File: src/rtl/adv7393_line_unpacker.sv
// -----------------------------------------------------------------------------
// adv7393_line_unpacker
//
// Read side of the ADV7393 line buffer. Pops packed symbols, each holding
// PIXELS_PER_SYMBOL stored pixels of {Y, CbCr}, and expands them into a byte
// stream for the encoder pixel port, CbCr first then Y for every pixel.
// Pixels past the stored line length, or in a group whose symbol was not
// available when it was needed, are replaced by a blank pixel.
//
// Ports
//   clk, rst          : single clock (one tick per output byte), sync reset
//   line_start        : one-cycle pulse from the timing generator per line
//   active_len        : pixels emitted per line, sampled on an accepted start
//   line_len          : pixels stored per line, sampled with active_len
//   s_data/s_valid    : symbol stream from the line buffer FIFO
//   s_ready           : pop strobe toward the FIFO (combinational)
//   out_data          : {byte, zero padding}, registered
//   out_valid/out_last: active-line byte qualifier / final byte of the line
//   underflow         : pulse per group blanked for lack of a symbol
//   overrun           : pulse per ignored start or abandoned symbol debt
//   busy              : FSM is not idle
// -----------------------------------------------------------------------------
module adv7393_line_unpacker #(
  parameter int         PIXELS_PER_SYMBOL = 4,
  parameter int         DATA_W            = 64,
  parameter int         OUT_DWIDTH        = 10,
  parameter int         LEN_W             = 12,
  parameter logic [7:0] BLANK_Y           = 8'h10,
  parameter logic [7:0] BLANK_C           = 8'h80
) (
  input  logic                  clk,
  input  logic                  rst,
  input  logic                  line_start,
  input  logic [LEN_W-1:0]      active_len,
  input  logic [LEN_W-1:0]      line_len,
  input  logic [DATA_W-1:0]     s_data,
  input  logic                  s_valid,
  output logic                  s_ready,
  output logic [OUT_DWIDTH-1:0] out_data,
  output logic                  out_valid,
  output logic                  out_last,
  output logic                  underflow,
  output logic                  overrun,
  output logic                  busy
);

  localparam int IDX_W = (PIXELS_PER_SYMBOL > 1) ? $clog2(PIXELS_PER_SYMBOL) : 1;
  localparam logic [IDX_W-1:0] IDX_LAST = IDX_W'(PIXELS_PER_SYMBOL - 1);
  localparam logic [IDX_W-1:0] IDX_ONE  = IDX_W'(1);
  localparam logic [LEN_W-1:0] LEN_ONE  = LEN_W'(1);
  localparam logic [LEN_W:0]   ROUND_UP = (LEN_W+1)'(PIXELS_PER_SYMBOL - 1);
  localparam logic [LEN_W:0]   DIVISOR  = (LEN_W+1)'(PIXELS_PER_SYMBOL);

  typedef enum logic [1:0] {S_IDLE, S_ACTIVE, S_DRAIN} state_e;

  state_e                  state_q, state_d;
  logic [LEN_W-1:0]        active_len_q, active_len_d;
  logic [LEN_W-1:0]        line_len_q, line_len_d;
  logic [LEN_W-1:0]        debt_q, debt_d;
  logic [LEN_W-1:0]        k_q, k_d;
  logic [IDX_W-1:0]        idx_q, idx_d;
  logic                    phase_q, phase_d;
  logic [DATA_W-1:0]       sym_q, sym_d;
  logic                    blank_q, blank_d;
  logic [OUT_DWIDTH-1:0]   out_data_q, out_data_d;
  logic                    out_valid_q, out_valid_d;
  logic                    out_last_q, out_last_d;
  logic                    underflow_q, underflow_d;
  logic                    overrun_q, overrun_d;

  // Symbols owed for the line: ceil(line_len / PIXELS_PER_SYMBOL), one extra
  // bit so line_len near full scale cannot wrap before the divide.
  logic [LEN_W:0]          need;
  logic                    start;
  logic                    fetch;
  logic                    cur_blank;
  logic [DATA_W-1:0]       cur_sym;
  logic [15:0]             pix;
  logic [7:0]              out_byte;

  assign need = ({1'b0, line_len} + ROUND_UP) / DIVISOR;

  always_comb begin
    // NOTE: every signal written here gets a default first, so no path can
    // leave one unassigned and infer a latch.
    state_d      = state_q;
    active_len_d = active_len_q;
    line_len_d   = line_len_q;
    debt_d       = debt_q;
    k_d          = k_q;
    idx_d        = idx_q;
    phase_d      = phase_q;
    sym_d        = sym_q;
    blank_d      = blank_q;
    out_data_d   = '0;
    out_valid_d  = 1'b0;
    out_last_d   = 1'b0;
    underflow_d  = 1'b0;
    overrun_d    = 1'b0;
    s_ready      = 1'b0;
    start        = 1'b0;
    fetch        = 1'b0;
    cur_blank    = blank_q;
    cur_sym      = sym_q;
    pix          = {BLANK_Y, BLANK_C};
    out_byte     = 8'h00;

    unique case (state_q)
      S_IDLE: begin
        start = line_start;
      end

      S_ACTIVE: begin
        overrun_d = line_start;
        // A group is fetched once, on phase 0 of its first pixel, and only
        // while that pixel is still inside the stored part of the line.
        fetch = !phase_q && (idx_q == '0) && (k_q < line_len_q);
        if (fetch) begin
          s_ready = 1'b1;
          if (s_valid) begin
            // The byte leaving this cycle comes straight from the new symbol.
            sym_d     = s_data;
            cur_sym   = s_data;
            blank_d   = 1'b0;
            cur_blank = 1'b0;
            debt_d    = debt_q - LEN_ONE;
          end else begin
            blank_d     = 1'b1;
            cur_blank   = 1'b1;
            underflow_d = 1'b1;
          end
        end

        if ((k_q < line_len_q) && !cur_blank) begin
          pix = cur_sym[{idx_q, 4'b0000} +: 16];
        end
        out_byte    = phase_q ? pix[15:8] : pix[7:0];
        out_data_d  = {out_byte, {(OUT_DWIDTH-8){1'b0}}};
        out_valid_d = 1'b1;

        if (phase_q) begin
          phase_d = 1'b0;
          if (k_q == active_len_q - LEN_ONE) begin
            out_last_d = 1'b1;
            state_d    = (debt_q != '0) ? S_DRAIN : S_IDLE;
          end else begin
            k_d   = k_q + LEN_ONE;
            idx_d = (idx_q == IDX_LAST) ? '0 : idx_q + IDX_ONE;
          end
        end else begin
          phase_d = 1'b1;
        end
      end

      S_DRAIN: begin
        if (line_start) begin
          // No pop here: the symbol at the FIFO head belongs to the new line.
          overrun_d = 1'b1;
          start     = 1'b1;
        end else if (debt_q == '0) begin
          state_d = S_IDLE;
        end else begin
          s_ready = 1'b1;
          if (s_valid) begin
            debt_d = debt_q - LEN_ONE;
            if (debt_q == LEN_ONE) state_d = S_IDLE;
          end
        end
      end

      default: state_d = S_IDLE;
    endcase

    if (start) begin
      active_len_d = active_len;
      line_len_d   = line_len;
      debt_d       = LEN_W'(need);
      k_d          = '0;
      idx_d        = '0;
      phase_d      = 1'b0;
      sym_d        = '0;
      blank_d      = 1'b0;
      state_d      = (active_len != '0) ? S_ACTIVE : S_DRAIN;
    end

    if (rst) s_ready = 1'b0;
  end

  // NOTE: state registers use non-blocking assignments so every flop samples
  // the pre-edge value of every other flop.
  always_ff @(posedge clk) begin
    if (rst) begin
      state_q      <= S_IDLE;
      active_len_q <= '0;
      line_len_q   <= '0;
      debt_q       <= '0;
      k_q          <= '0;
      idx_q        <= '0;
      phase_q      <= 1'b0;
      blank_q      <= 1'b0;
      out_data_q   <= '0;
      out_valid_q  <= 1'b0;
      out_last_q   <= 1'b0;
      underflow_q  <= 1'b0;
      overrun_q    <= 1'b0;
    end else begin
      state_q      <= state_d;
      active_len_q <= active_len_d;
      line_len_q   <= line_len_d;
      debt_q       <= debt_d;
      k_q          <= k_d;
      idx_q        <= idx_d;
      phase_q      <= phase_d;
      blank_q      <= blank_d;
      out_data_q   <= out_data_d;
      out_valid_q  <= out_valid_d;
      out_last_q   <= out_last_d;
      underflow_q  <= underflow_d;
      overrun_q    <= overrun_d;
    end
  end

  // NOTE: the symbol register carries no reset; it is cleared on every line
  // start and its contents are only used after a successful fetch.
  always_ff @(posedge clk) begin
    sym_q <= sym_d;
  end

  assign out_data  = out_data_q;
  assign out_valid = out_valid_q;
  assign out_last  = out_last_q;
  assign underflow = underflow_q;
  assign overrun   = overrun_q;
  assign busy      = (state_q != S_IDLE);

endmodule

File: config.mk
export PLATFORM = ihp-sg13g2
export DESIGN_NAME = adv7393_line_unpacker
export DESIGN_NICKNAME = d
export VERILOG_FILES = /design/src/rtl/adv7393_line_unpacker.sv
export SDC_FILE = /design/constraint.sdc
export NUM_CORES = 1
export LEC_CHECK = 0
export BUFFER_PORTS_ARGS = -buffer_cell sg13g2_buf_2
export CAP_MARGIN = 20
export CELL_PAD_IN_SITES_DETAIL_PLACEMENT = 0
export CELL_PAD_IN_SITES_GLOBAL_PLACEMENT = 1
export CORE_ASPECT_RATIO = 1.25
export CORE_UTILIZATION = 45
export DETAILED_ROUTE_END_ITERATION = 8
export HOLD_SLACK_MARGIN = 0.02
export PLACE_DENSITY = 0.88
export SETUP_SLACK_MARGIN = 0.15
export SLEW_MARGIN = 20
export SYNTH_ARGS = -nofsm -noshare
export SYNTH_HDL_FRONTEND = slang
export SYNTH_SLANG_ARGS = --single-unit
export TNS_END_PERCENT = 20
File: constraint.sdc
create_clock -name clk -period 4.7 [get_ports clk]
set_input_delay 0.94 -clock clk [delete_from_list [all_inputs] [get_ports clk]]
set_output_delay 0.94 -clock clk [all_outputs]
set_load 0.02 [all_outputs]
==> results.cfg, run 1 <==
[die]
die_h_um = 233.1
num_tap_cells = 0
initial_core_util_pct = 45.51
core_region_area_sq_mm = 0.03104
die_area_sq_mm = 0.04509
die_w_um = 193.5
fp-row-count = 52
io_pins = 108

[detailed_routing]
wl_metal2_um = 17250
dr.pass1.iters = 4
vias_per_cell = 5.783
via_count = 7131
drt-initial-drc-count = 393
dr_wl_metal3_um = 12450
drcViolationCount = 0
routed_wirelength_um = 30750
antenna_left = 0
wl_per_cell_um = 24.94
dr_wl_metal4_um = 1048
top_layer = Metal4

[placement]
dp_hpwl_um = 24430
place_congestion = 0.5312
port_buffers = 105

[global_routing]
grt_pass1_vias = 7115
grt_overflow = 0
antenna_found_initial = 0
grt_first_pass_wirelength_um = 47350
grt_max_degree = 17
track_usage_pct = 9.141

[layout]
nets = 1325
n_fill_cell = 1802
area_growth_pct = 21.41
diodes = 0
final_layout_size_suffix_gt1_share_pct = 13.38

[sta]
setup_violations = 0
final-hold-violation-count = 0
relSlewSlack_pct = 82.57
final.period_utilization_pct = 58.67
fmax_mhz = 362.7
fanout_violations = 1
rsz0062_at_grt = false
period_minus_slack_ns = 2.757
final_max_slew_viol_count = 0
tightest_slew_ns = 0.4371
fin_tns_setup_ns = 0
fin_skew_ns = 0.008081

[worst_setup_path]
r2r_cells = 13
endpoint = s_ready
cp-end-kind = output pin
worst_r2r_endpoint = sym_q[24]
slowest_stage = nor4_2
crit_chain = inv_1 > a221oi_1 > a221oi_1 > nor4_2 > or3_1 > a21oi_1 > buf_2
worstPathRequired_ns = 3.76
cpPeakStageDelay_ns = 0.29
crit_fanout = 8
r2r_slack_ns = 2.23
worstPathArrival_ns = 1.82
critical_path.most_common_cell = a221oi_1
cp-startpoint = k_q[1]
worstSetupStartpointType = flop
reg2reg_from = line_len_q[3]
path_class = reg2out

[yosys]
synth_ff_type = dfrbpq_1
ys_warn_count = 1
synth_seq_cells = 130
synth_cell_types = 39
ys_top_cells_by_area = dfrbpq_1, nand2_1, o21ai_1
synth_top_area_share_pct = 45.09
synth_top_area_cell = dfrbpq_1
ys_seq_area_share_pct = 45.09
avgSynthCellArea_sq_um = 14.74
syn-instance-count = 958
synth_most_common_cell = nand2_1
synth_commonest_cells = nand2_1, dfrbpq_1, o21ai_1
synth_area_sq_mm = 0.01413

[power]
p_leak_nw = 944.6
max-vdd-ir-drop_mv = 3.460
p_per_area_mw_per_mm2 = 204.3
power_mw = 3.504

[clock_tree]
cts_resized = 0
worstSkewPairLatency_ns = 0.37
postCtsSetupRepairBufs = 0
cts_buffers = 49
clk_pin_slew_worst_paths_ns = 0.03
htreeDepth = 5
clkSinkCount = 130
cts_root_buf = buf_8
cts_tree = built
ctsLongestPathBuffers = 3
ctsHoldBuffers = 0

[worst_hold_path]
min_path_type = reg2reg

[job]
drv_cap = 0

[outcome]
status = finished with violations
violations = fanout limit
==> worst max-delay path: cells and delay by family, from the launching register on <==
family	cells	cell delay [ns]
buf+inv	2	0.24
simple gates	2	0.50
flops	1	0.27
compound gates	3	0.44
==> final cells by class <==
class | instances | area, sq um | share of cell area, %
multi-input cells | 709 | 6637 | 38.70
flip-flops and latches | 130 | 6369 | 37.13
repair buffers | 182 | 1511 | 8.813
clock buffers | 49 | 1504 | 8.771
tie cells | 132 | 958.0 | 5.586
inverters | 29 | 159.7 | 0.9310
clock inverters | 2 | 10.89 | 0.06348
==> routing by layer <==
| metal | vias to the layer above | track usage, % |
|---|---|---|
| Metal1 | 3778 | - |
| Metal2 | 3214 | 24.05 |
| Metal3 | 139 | 13.27 |
| Metal4 | 0 | 0.2403 |
| Metal5 | - | 0 |
==> how the worst min path moves through the flow <==
stage / startpoint / endpoint / slack (ns) / cells after the start
after global placement: sym_q[29] / sym_q[29] / 0.28 / 2
final: sym_q[52] / sym_q[52] / 0.29 / 2
after floorplan: sym_q[19] / sym_q[19] / 0.27 / 2
after detailed placement: sym_q[1] / sym_q[1] / 0.29 / 2
after CTS: sym_q[1] / sym_q[1] / 0.29 / 2
after global routing: sym_q[1] / sym_q[1] / 0.30 / 2
==> cells by family after synthesis <==
| family | synth area share [%] |
|---|---|
| AND/OR/NAND/NOR | 26.57 |
| AO/OA/AOI/OAI | 16.28 |
| flip-flops | 45.09 |
| buffers and inverters | 7.823 |
| XOR/XNOR | 2.569 |
| multiplexers | 1.567 |
| other | 0.1028 |
==> layout by cell type (no fill, tap or decap), types with 16 or more instances in the layout <==
cell      Yosys  routed
a22oi_1      19      19
tiehi         1     130
buf_8         8      33
nand2b_1     28      28
buf_1        42      77
nand4_1      17      17
dfrbpq_1    130     130
o21ai_1     123     123
a21oi_1      65      65
buf_16        1      16
nor2_1       47      47
nand3_1      32      32
buf_2        24     105
inv_1        28      30
a21o_1       18      18
nor3_1       21      21
nand2_1     208     208
==> flip-flops by register name, summed over array words and instances, names as in the netlist <==
name	cells
debt_q	12
out_last	1
out_data	8
line_len_q	12
state_q	2
overrun	1
underflow	1
idx_q	2
phase_q	1
blank_q	1
active_len_q	12
sym_q	64
out_valid	1
k_q	12
==> per-stage QoR <==
stage          area [sq um]  util, %  worst slack (ns)  hold slack [ns]  cells
2_1_floorplan         15070        -             2.242           0.2700   1088
3_3_place_gp          15630    50.37             1.895           0.2825   1182
3_5_place_dp          15630    50.37             1.778           0.2853   1182
4_1_cts               17150    55.25             1.919           0.2920   1233
5_1_grt               17150    55.25             1.785           0.2997   1233
6_report              17150    55.25             1.943           0.2929   1233
==> power breakdown <==
| part | total, mW | internal, mW | switching [mW] |
|---|---|---|---|
| sequential | 1.70 | 1.65 | 0.0539 |
| clock | 1.42 | 1.01 | 0.415 |
| combinational | 0.377 | 0.151 | 0.227 |
| total | 3.50 | 2.81 | 0.695 |
(Power assumes the default switching activity.)
==> inputs of run 2 (changes only) <==
--- a/config.mk
+++ b/config.mk
@@ -5,6 +5,7 @@
 export SDC_FILE = /design/constraint.sdc
 export NUM_CORES = 1
 export LEC_CHECK = 0
+export ABC_AREA = 1
 export BUFFER_PORTS_ARGS = -buffer_cell sg13g2_buf_2
 export CAP_MARGIN = 20
 export CELL_PAD_IN_SITES_DETAIL_PLACEMENT = 0
@@ -13,7 +14,7 @@
 export CORE_UTILIZATION = 45
 export DETAILED_ROUTE_END_ITERATION = 8
 export HOLD_SLACK_MARGIN = 0.02
-export PLACE_DENSITY = 0.88
+export PLACE_DENSITY = 0.89
 export SETUP_SLACK_MARGIN = 0.15
 export SLEW_MARGIN = 20
 export SYNTH_ARGS = -nofsm -noshare
==> constraint.sdc (replaced) <==
create_clock -name clk -period 2.55 [get_ports clk]
set_input_delay 0.51 -clock clk [delete_from_list [all_inputs] [get_ports clk]]
set_output_delay 0.51 -clock clk [all_outputs]
set_load 0.02 [all_outputs]
==> results.cfg, run 2 <==
[placement]
port_buffers = 105
place_congestion = 0.5329
dp_hpwl_um = 25160
dpl_cell_area_sq_mm = 0.01634

[outcome]
violations = fanout limit
status = finished with violations

[layout]
area_growth_pct = 22.65
diodes = 0
final_common_cell = nand2_1
final_layout_size_suffix_gt1_share_pct = 14.43
nets = 1464
largest_reg_flops = 64
final_area_sq_mm = 0.01789
mostFrequentLayoutCells = nand2_1, a21oi_1, dfrbpq_1, tiehi, inv_1
max_flop_register = sym_q

[detailed_routing]
wl_per_cell_um = 23.22
routed_wirelength_um = 31860
via_count = 7713
drcViolationCount = 0
vias_per_cell = 5.622
antenna_left = 0
dr.pass1.iters = 5
drt-initial-drc-count = 480

[clock_tree]
cts_tree = built
clk_pin_slew_worst_paths_ns = 0.03
ctsHoldBuffers = 0
clkSinkCount = 130
worstSkewPairLatency_ns = 0.37
ctsLongestPathBuffers = 3
cts_root_buf = buf_8
htreeDepth = 5
cts_buffers = 49

[die]
die_h_um = 236.3
num_tap_cells = 0
io_pins = 108
core_region_area_sq_mm = 0.03151
fp-row-count = 52
initial_core_util_pct = 46.30
die_w_um = 196.1
die_area_sq_mm = 0.04633

[yosys]
synth_cell_types = 32
avgSynthCellArea_sq_um = 13.66
synth_most_common_cell = nand2_1
synth_ff_type = dfrbpq_1
synth_area_sq_mm = 0.01459
synth_top_area_cell = dfrbpq_1
ys_top_cells_by_area = dfrbpq_1, a21oi_1, nand2_1
ys_warn_count = 1
syn-instance-count = 1068
ys_seq_area_share_pct = 43.65
synth_top_area_share_pct = 43.65
synth_commonest_cells = nand2_1, a21oi_1, dfrbpq_1
synth_seq_cells = 130

[global_routing]
grt_first_pass_wirelength_um = 49740
grt_overflow = 0
antenna_found_initial = 0
grt_pass1_vias = 7695
grt_max_degree = 17
track_usage_pct = 9.351

[power]
seqPwrFrac_pct = 46.9
max-vdd-ir-drop_mv = 7.085
switching_power_mw = 1.438
p_per_area_mw_per_mm2 = 376.5
pwr-share-clk_pct = 39.1
swShare_pct = 21.34
power_frac_comb_pct = 14.0
p_leak_nw = 938.4
p_int_mw = 5.299

[sta]
period_minus_slack_ns = 2.258
fanout_violations = 1
relSlewSlack_pct = 80.77
final.period_utilization_pct = 88.56
rsz0062_at_grt = true
final_max_slew_viol_count = 0
fin_skew_ns = 0.007798
final-hold-violation-count = 0
fin_tns_setup_ns = 0
setup_violations = 0
tightest_slew_ns = 0.4822
fmax_mhz = 442.8

[worst_setup_path]
crit_fanout = 4
critical_path.most_common_cell = inv_1
worstPathArrival_ns = 1.75
slowest_stage = dfrbpq_1
worst-path-buf-inv = 6
path_class = reg2out
cp_top_family = simple AND/OR/NAND/NOR gates
cp-end-kind = output pin
worstSetupStartpointType = flop
worstPathRequired_ns = 2.04
cpPeakStageDelay_ns = 0.22
crit_chain = nor2_2 > inv_1 > nor2_1 > inv_1 > nor2_1 > inv_1 > nor2_2 > nand2_2 > nor2_1 > inv_1 > nor2_2 > inv_1 > a21oi_2 > nor2_2 > buf_2

[worst_hold_path]
min_path_type = reg2reg

[job]
drv_cap = 0
run 2: changes by cell type in the layout (fill, tap and decap cells not counted), sizes merged, moves of 14 or more:
cell	change
a21o	-15
a21oi	+66
a221oi	+23
inv	+104
nand2	-39
nand2b	+48
nand3	+32
nor2	+55
o21ai	-45
xnor2	+14
run 2: path summary, 6_finish.rpt:
path | startpoint | to | slack (ns) | depth (start not counted)
setup / recovery | debt_q[1] | s_ready | 0.29 | 15
hold / removal | sym_q[13] | sym_q[13] | 0.30 | 2
setup reg to reg | k_q[3] | out_data[5] | 0.37 | 24
hold reg to reg | sym_q[13] | sym_q[13] | 0.30 | 2
run 2: kinds of logic (layout without fill, tap and decap cells):
family / after synthesis / after routing / share of synthesized area [%]
compound gates: 260 / 260 / 17.61
flops: 130 / 130 / 43.65
buf+inv: 201 / 375 / 10.38
other cells: 2 / 132 / 0.09949
xor+xnor: 31 / 31 / 3.084
simple gates: 444 / 444 / 25.17
run 2: power by group through the flow:
stage	Clock, mW	Combinational (mW)	Sequential, mW
2_1_floorplan	0	0.697	3.16
3_3_place_gp	0	0.902	3.18
3_5_place_dp	0	0.921	3.18
4_1_cts	2.66	0.928	3.16
5_1_grt	2.76	1.06	3.18
6_report	2.63	0.941	3.16
run 2: layer usage:
| metal | wire (um) | GRT usage [%] |
|---|---|---|
| Metal2 | 17810 | 25.65 |
| Metal3 | 12790 | 13.28 |
| Metal4 | 1261 | 0 |
| Metal5 | 0 | 0 |
run 2: stage by stage:
stage | hold WS [ns] | power, mW | worst slack (ns) | util, % | std cells
detailed placement | 0.2913 | 4.103 | 0.3758 | 51.85 | 1320
global placement | 0.2865 | 4.078 | 0.4195 | 51.85 | 1320
floorplan | 0.2763 | 3.859 | 0.6675 | - | 1198
global route | 0.2846 | 6.997 | 0.1037 | 56.78 | 1372
finish | 0.2983 | 6.738 | 0.2917 | 56.78 | 1372
CTS | 0.2920 | 6.745 | 0.1542 | 56.67 | 1371
run 2: worst reg2reg max path, stage delays in order (launching register included):
cell,delay [ns]
dfrbpq_1,0.21
inv_4,0.05
nand2_1,0.06
and2_1,0.08
nor2_1,0.05
nand2_1,0.06
nand2_1,0.04
nand2_1,0.05
nand2_1,0.04
nand2_1,0.05
nand2_1,0.04
nand2_1,0.05
nand2_1,0.04
nand2_1,0.06
nand2_2,0.08
nand2_2,0.09
nor2_1,0.08
buf_2,0.20
buf_1,0.19
buf_1,0.15
nand2b_1,0.09
nand3_1,0.05
nand2_1,0.07
o21ai_1,0.10
a21oi_1,0.08
run 2: timing repair:
| item | in CTS | in global routing |
|---|---|---|
| endpoints found under the setup margin | 1 | 8 |
| setup buffers | 0 | 1 |
| pin swaps | 0 | 1 |
| gates resized for setup | 1 | 8 |
run 2: area by class of cell:
class                   count  area [sq um]
inverters                 133         747.5
flip-flops and latches    130          6369
tie cells                 132         958.0
multi-input cells         735          6719
clock inverters             2         10.89
clock buffers              49          1504
repair buffers            191          1586
fillers                  1825         13620
==> inputs of run 3 (changes only) <==
--- a/config.mk
+++ b/config.mk
@@ -5,7 +5,6 @@
 export SDC_FILE = /design/constraint.sdc
 export NUM_CORES = 1
 export LEC_CHECK = 0
-export ABC_AREA = 1
 export BUFFER_PORTS_ARGS = -buffer_cell sg13g2_buf_2
 export CAP_MARGIN = 20
 export CELL_PAD_IN_SITES_DETAIL_PLACEMENT = 0
@@ -14,7 +13,7 @@
 export CORE_UTILIZATION = 45
 export DETAILED_ROUTE_END_ITERATION = 8
 export HOLD_SLACK_MARGIN = 0.02
-export PLACE_DENSITY = 0.89
+export PLACE_DENSITY = 0.88
 export SETUP_SLACK_MARGIN = 0.15
 export SLEW_MARGIN = 20
 export SYNTH_ARGS = -nofsm -noshare
==> results.cfg, run 3 (synthesized netlist as in run 1, its figures left out) <==
[power]
p_per_area_mw_per_mm2 = 375.2
seqPwrFrac_pct = 48.7
power_mw = 6.455
switching_power_mw = 1.272
swShare_pct = 19.70
pwr-share-clk_pct = 40.5
p_int_mw = 5.182
p_leak_nw = 952.0
max-vdd-ir-drop_mv = 11.00
power_frac_comb_pct = 10.8

[clock_tree]
cts_tree = built
clk_pin_slew_worst_paths_ns = 0.03
clkSinkCount = 130
worstSkewPairLatency_ns = 0.37
htreeDepth = 5
ctsLongestPathBuffers = 3
cts_root_buf = buf_8
cts_buffers = 49

[detailed_routing]
antenna_left = 0
via_count = 7224
dr_wl_metal3_um = 12580
drt-initial-drc-count = 427
dr_wl_metal4_um = 1430
vias_per_cell = 5.840
wl_metal2_um = 17050
wl_per_cell_um = 25.11
routed_wirelength_um = 31060
dr.pass1.iters = 5
drcViolationCount = 0

[placement]
dp_slack_ns = 0.3263
dpl_cell_area_sq_mm = 0.01568
place_congestion = 0.5348
dp_hpwl_um = 24930
port_buffers = 105

[worst_setup_path]
slowest_stage = or4_1
worstPathArrival_ns = 1.68
cpPeakStageDelay_ns = 0.28
crit_fanout = 7
cp-end-kind = output pin
worst-path-buf-inv = 1
cp-startpoint = debt_q[0]
reg2reg_from = k_q[3]
crit_chain = or4_1 > nor4_2 > and2_1 > nand2b_1 > or3_1 > a21oi_1 > buf_2
worstPathRequired_ns = 2.04
path_class = reg2out
cp_top_family = simple AND/OR/NAND/NOR gates
worstSetupStartpointType = flop

[layout]
nets = 1329
final_common_cell = nand2_1
diodes = 0
n_fill_cell = 1782
largest_reg_flops = 64
final_area_sq_mm = 0.01720
seq_area_sq_mm = 0.006369
final_core_util_pct = 55.42
final_layout_size_suffix_gt1_share_pct = 13.82
max_flop_register = sym_q
multi_input_area_sq_mm = 0.006637
area_growth_pct = 21.80
mostFrequentLayoutCells = nand2_1, dfrbpq_1, tiehi, o21ai_1, buf_2

[global_routing]
track_usage_pct = 9.307
antenna_found_initial = 0
grt_max_degree = 17
grt_overflow = 0
grt_pass1_vias = 7271
grt_first_pass_wirelength_um = 47990

[sta]
final_max_slew_viol_count = 0
setup_ws_ns = 0.3566
fin_skew_ns = 0.007976
final.period_utilization_pct = 86.01
rsz0062_at_grt = true
setup_violations = 0
fin_tns_setup_ns = 0
period_minus_slack_ns = 2.193
fmax_mhz = 455.9
final-hold-violation-count = 0
fanout_violations = 1
tightest_slew_ns = 0.4630
relSlewSlack_pct = 81.54

[die]
die_w_um = 193.5
die_area_sq_mm = 0.04509
core_region_area_sq_mm = 0.03104
initial_core_util_pct = 45.51
fp-row-count = 52
die_h_um = 233.1
io_pins = 108
num_tap_cells = 0

[outcome]
violations = fanout limit
status = finished with violations

[job]
drv_cap = 0

[worst_hold_path]
min_from = sym_q[1]
min_path_type = reg2reg
[run 3: cell types whose count changed in the layout (fill, tap and decap cells not counted), sizes merged, moves of 11 or more]
cell / before / now
nand4: 6 / 17
a221oi: 32 / 9
nand2b: 76 / 28
o21ai: 78 / 123
inv: 135 / 31
nor4: 6 / 19
nand3: 64 / 32
xnor2: 27 / 13
a21oi: 133 / 67
nor2: 103 / 48
nand2: 169 / 208
a21o: 3 / 18
nor3: 10 / 23
[run 3: through the flow]
| step | hold WS [ns] | instances |
|---|---|---|
| floorplan | 0.2700 | 1088 |
| global placement | 0.2827 | 1185 |
| detailed placement | 0.2852 | 1185 |
| CTS | 0.2696 | 1236 |
| global route | 0.2656 | 1237 |
| finish | 0.2947 | 1237 |
[run 3: path summary, 6_finish.rpt]
kind	end	slack (ns)	cells after the start
setup / recovery	s_ready	0.36	7
hold reg to reg	sym_q[1]	0.29	2
setup reg to reg	sym_q[19]	0.39	10
hold / removal	sym_q[1]	0.29	2
[run 3: worst register-to-register path, stage by stage (launching register included)]
cell	delay [ns]
dfrbpq_1	0.24
nor2b_1	0.13
o21ai_1	0.10
a221oi_1	0.25
o21ai_1	0.19
a21oi_1	0.35
buf_1	0.23
buf_1	0.20
buf_1	0.20
nand2_1	0.09
o21ai_1	0.04
[run 3: cell type report]
type	count	area share, %
tie	132	5.568
clock inverter	2	0.06328
sequential	130	37.02
timing repair buffer	186	9.101
inverter	29	0.9281
clock buffer	49	8.743
multi-input combinational	709	38.58
[run 3: layer usage]
layer   GRT usage [%]  part of all wire [%]  vias to the layer above
Metal1              -                     -                     3789
Metal2          24.43                    55                     3250
Metal3          13.44                    40                      185
Metal4         0.3942                   4.6                        0
Metal5              0                     0                        -
[run 3: power groups by stage]
stage               Sequential [mW]  Combinational [mW]  Clock [mW]
finish                         3.14               0.696        2.61
global placement               3.16               0.678           0
CTS                            3.15               0.688        2.64
global route                   3.16               0.777        2.74
floorplan                      3.11               0.533           0
detailed placement             3.17               0.684           0
[run 3: timing repair]
| item | 4_1_cts | 5_1_grt |
|---|---|---|
| gates resized for setup | 0 | 0 |
| setup buffers | 0 | 1 |
| endpoints found under the setup margin | 0 | 5 |
| hold buffers | 0 | 0 |
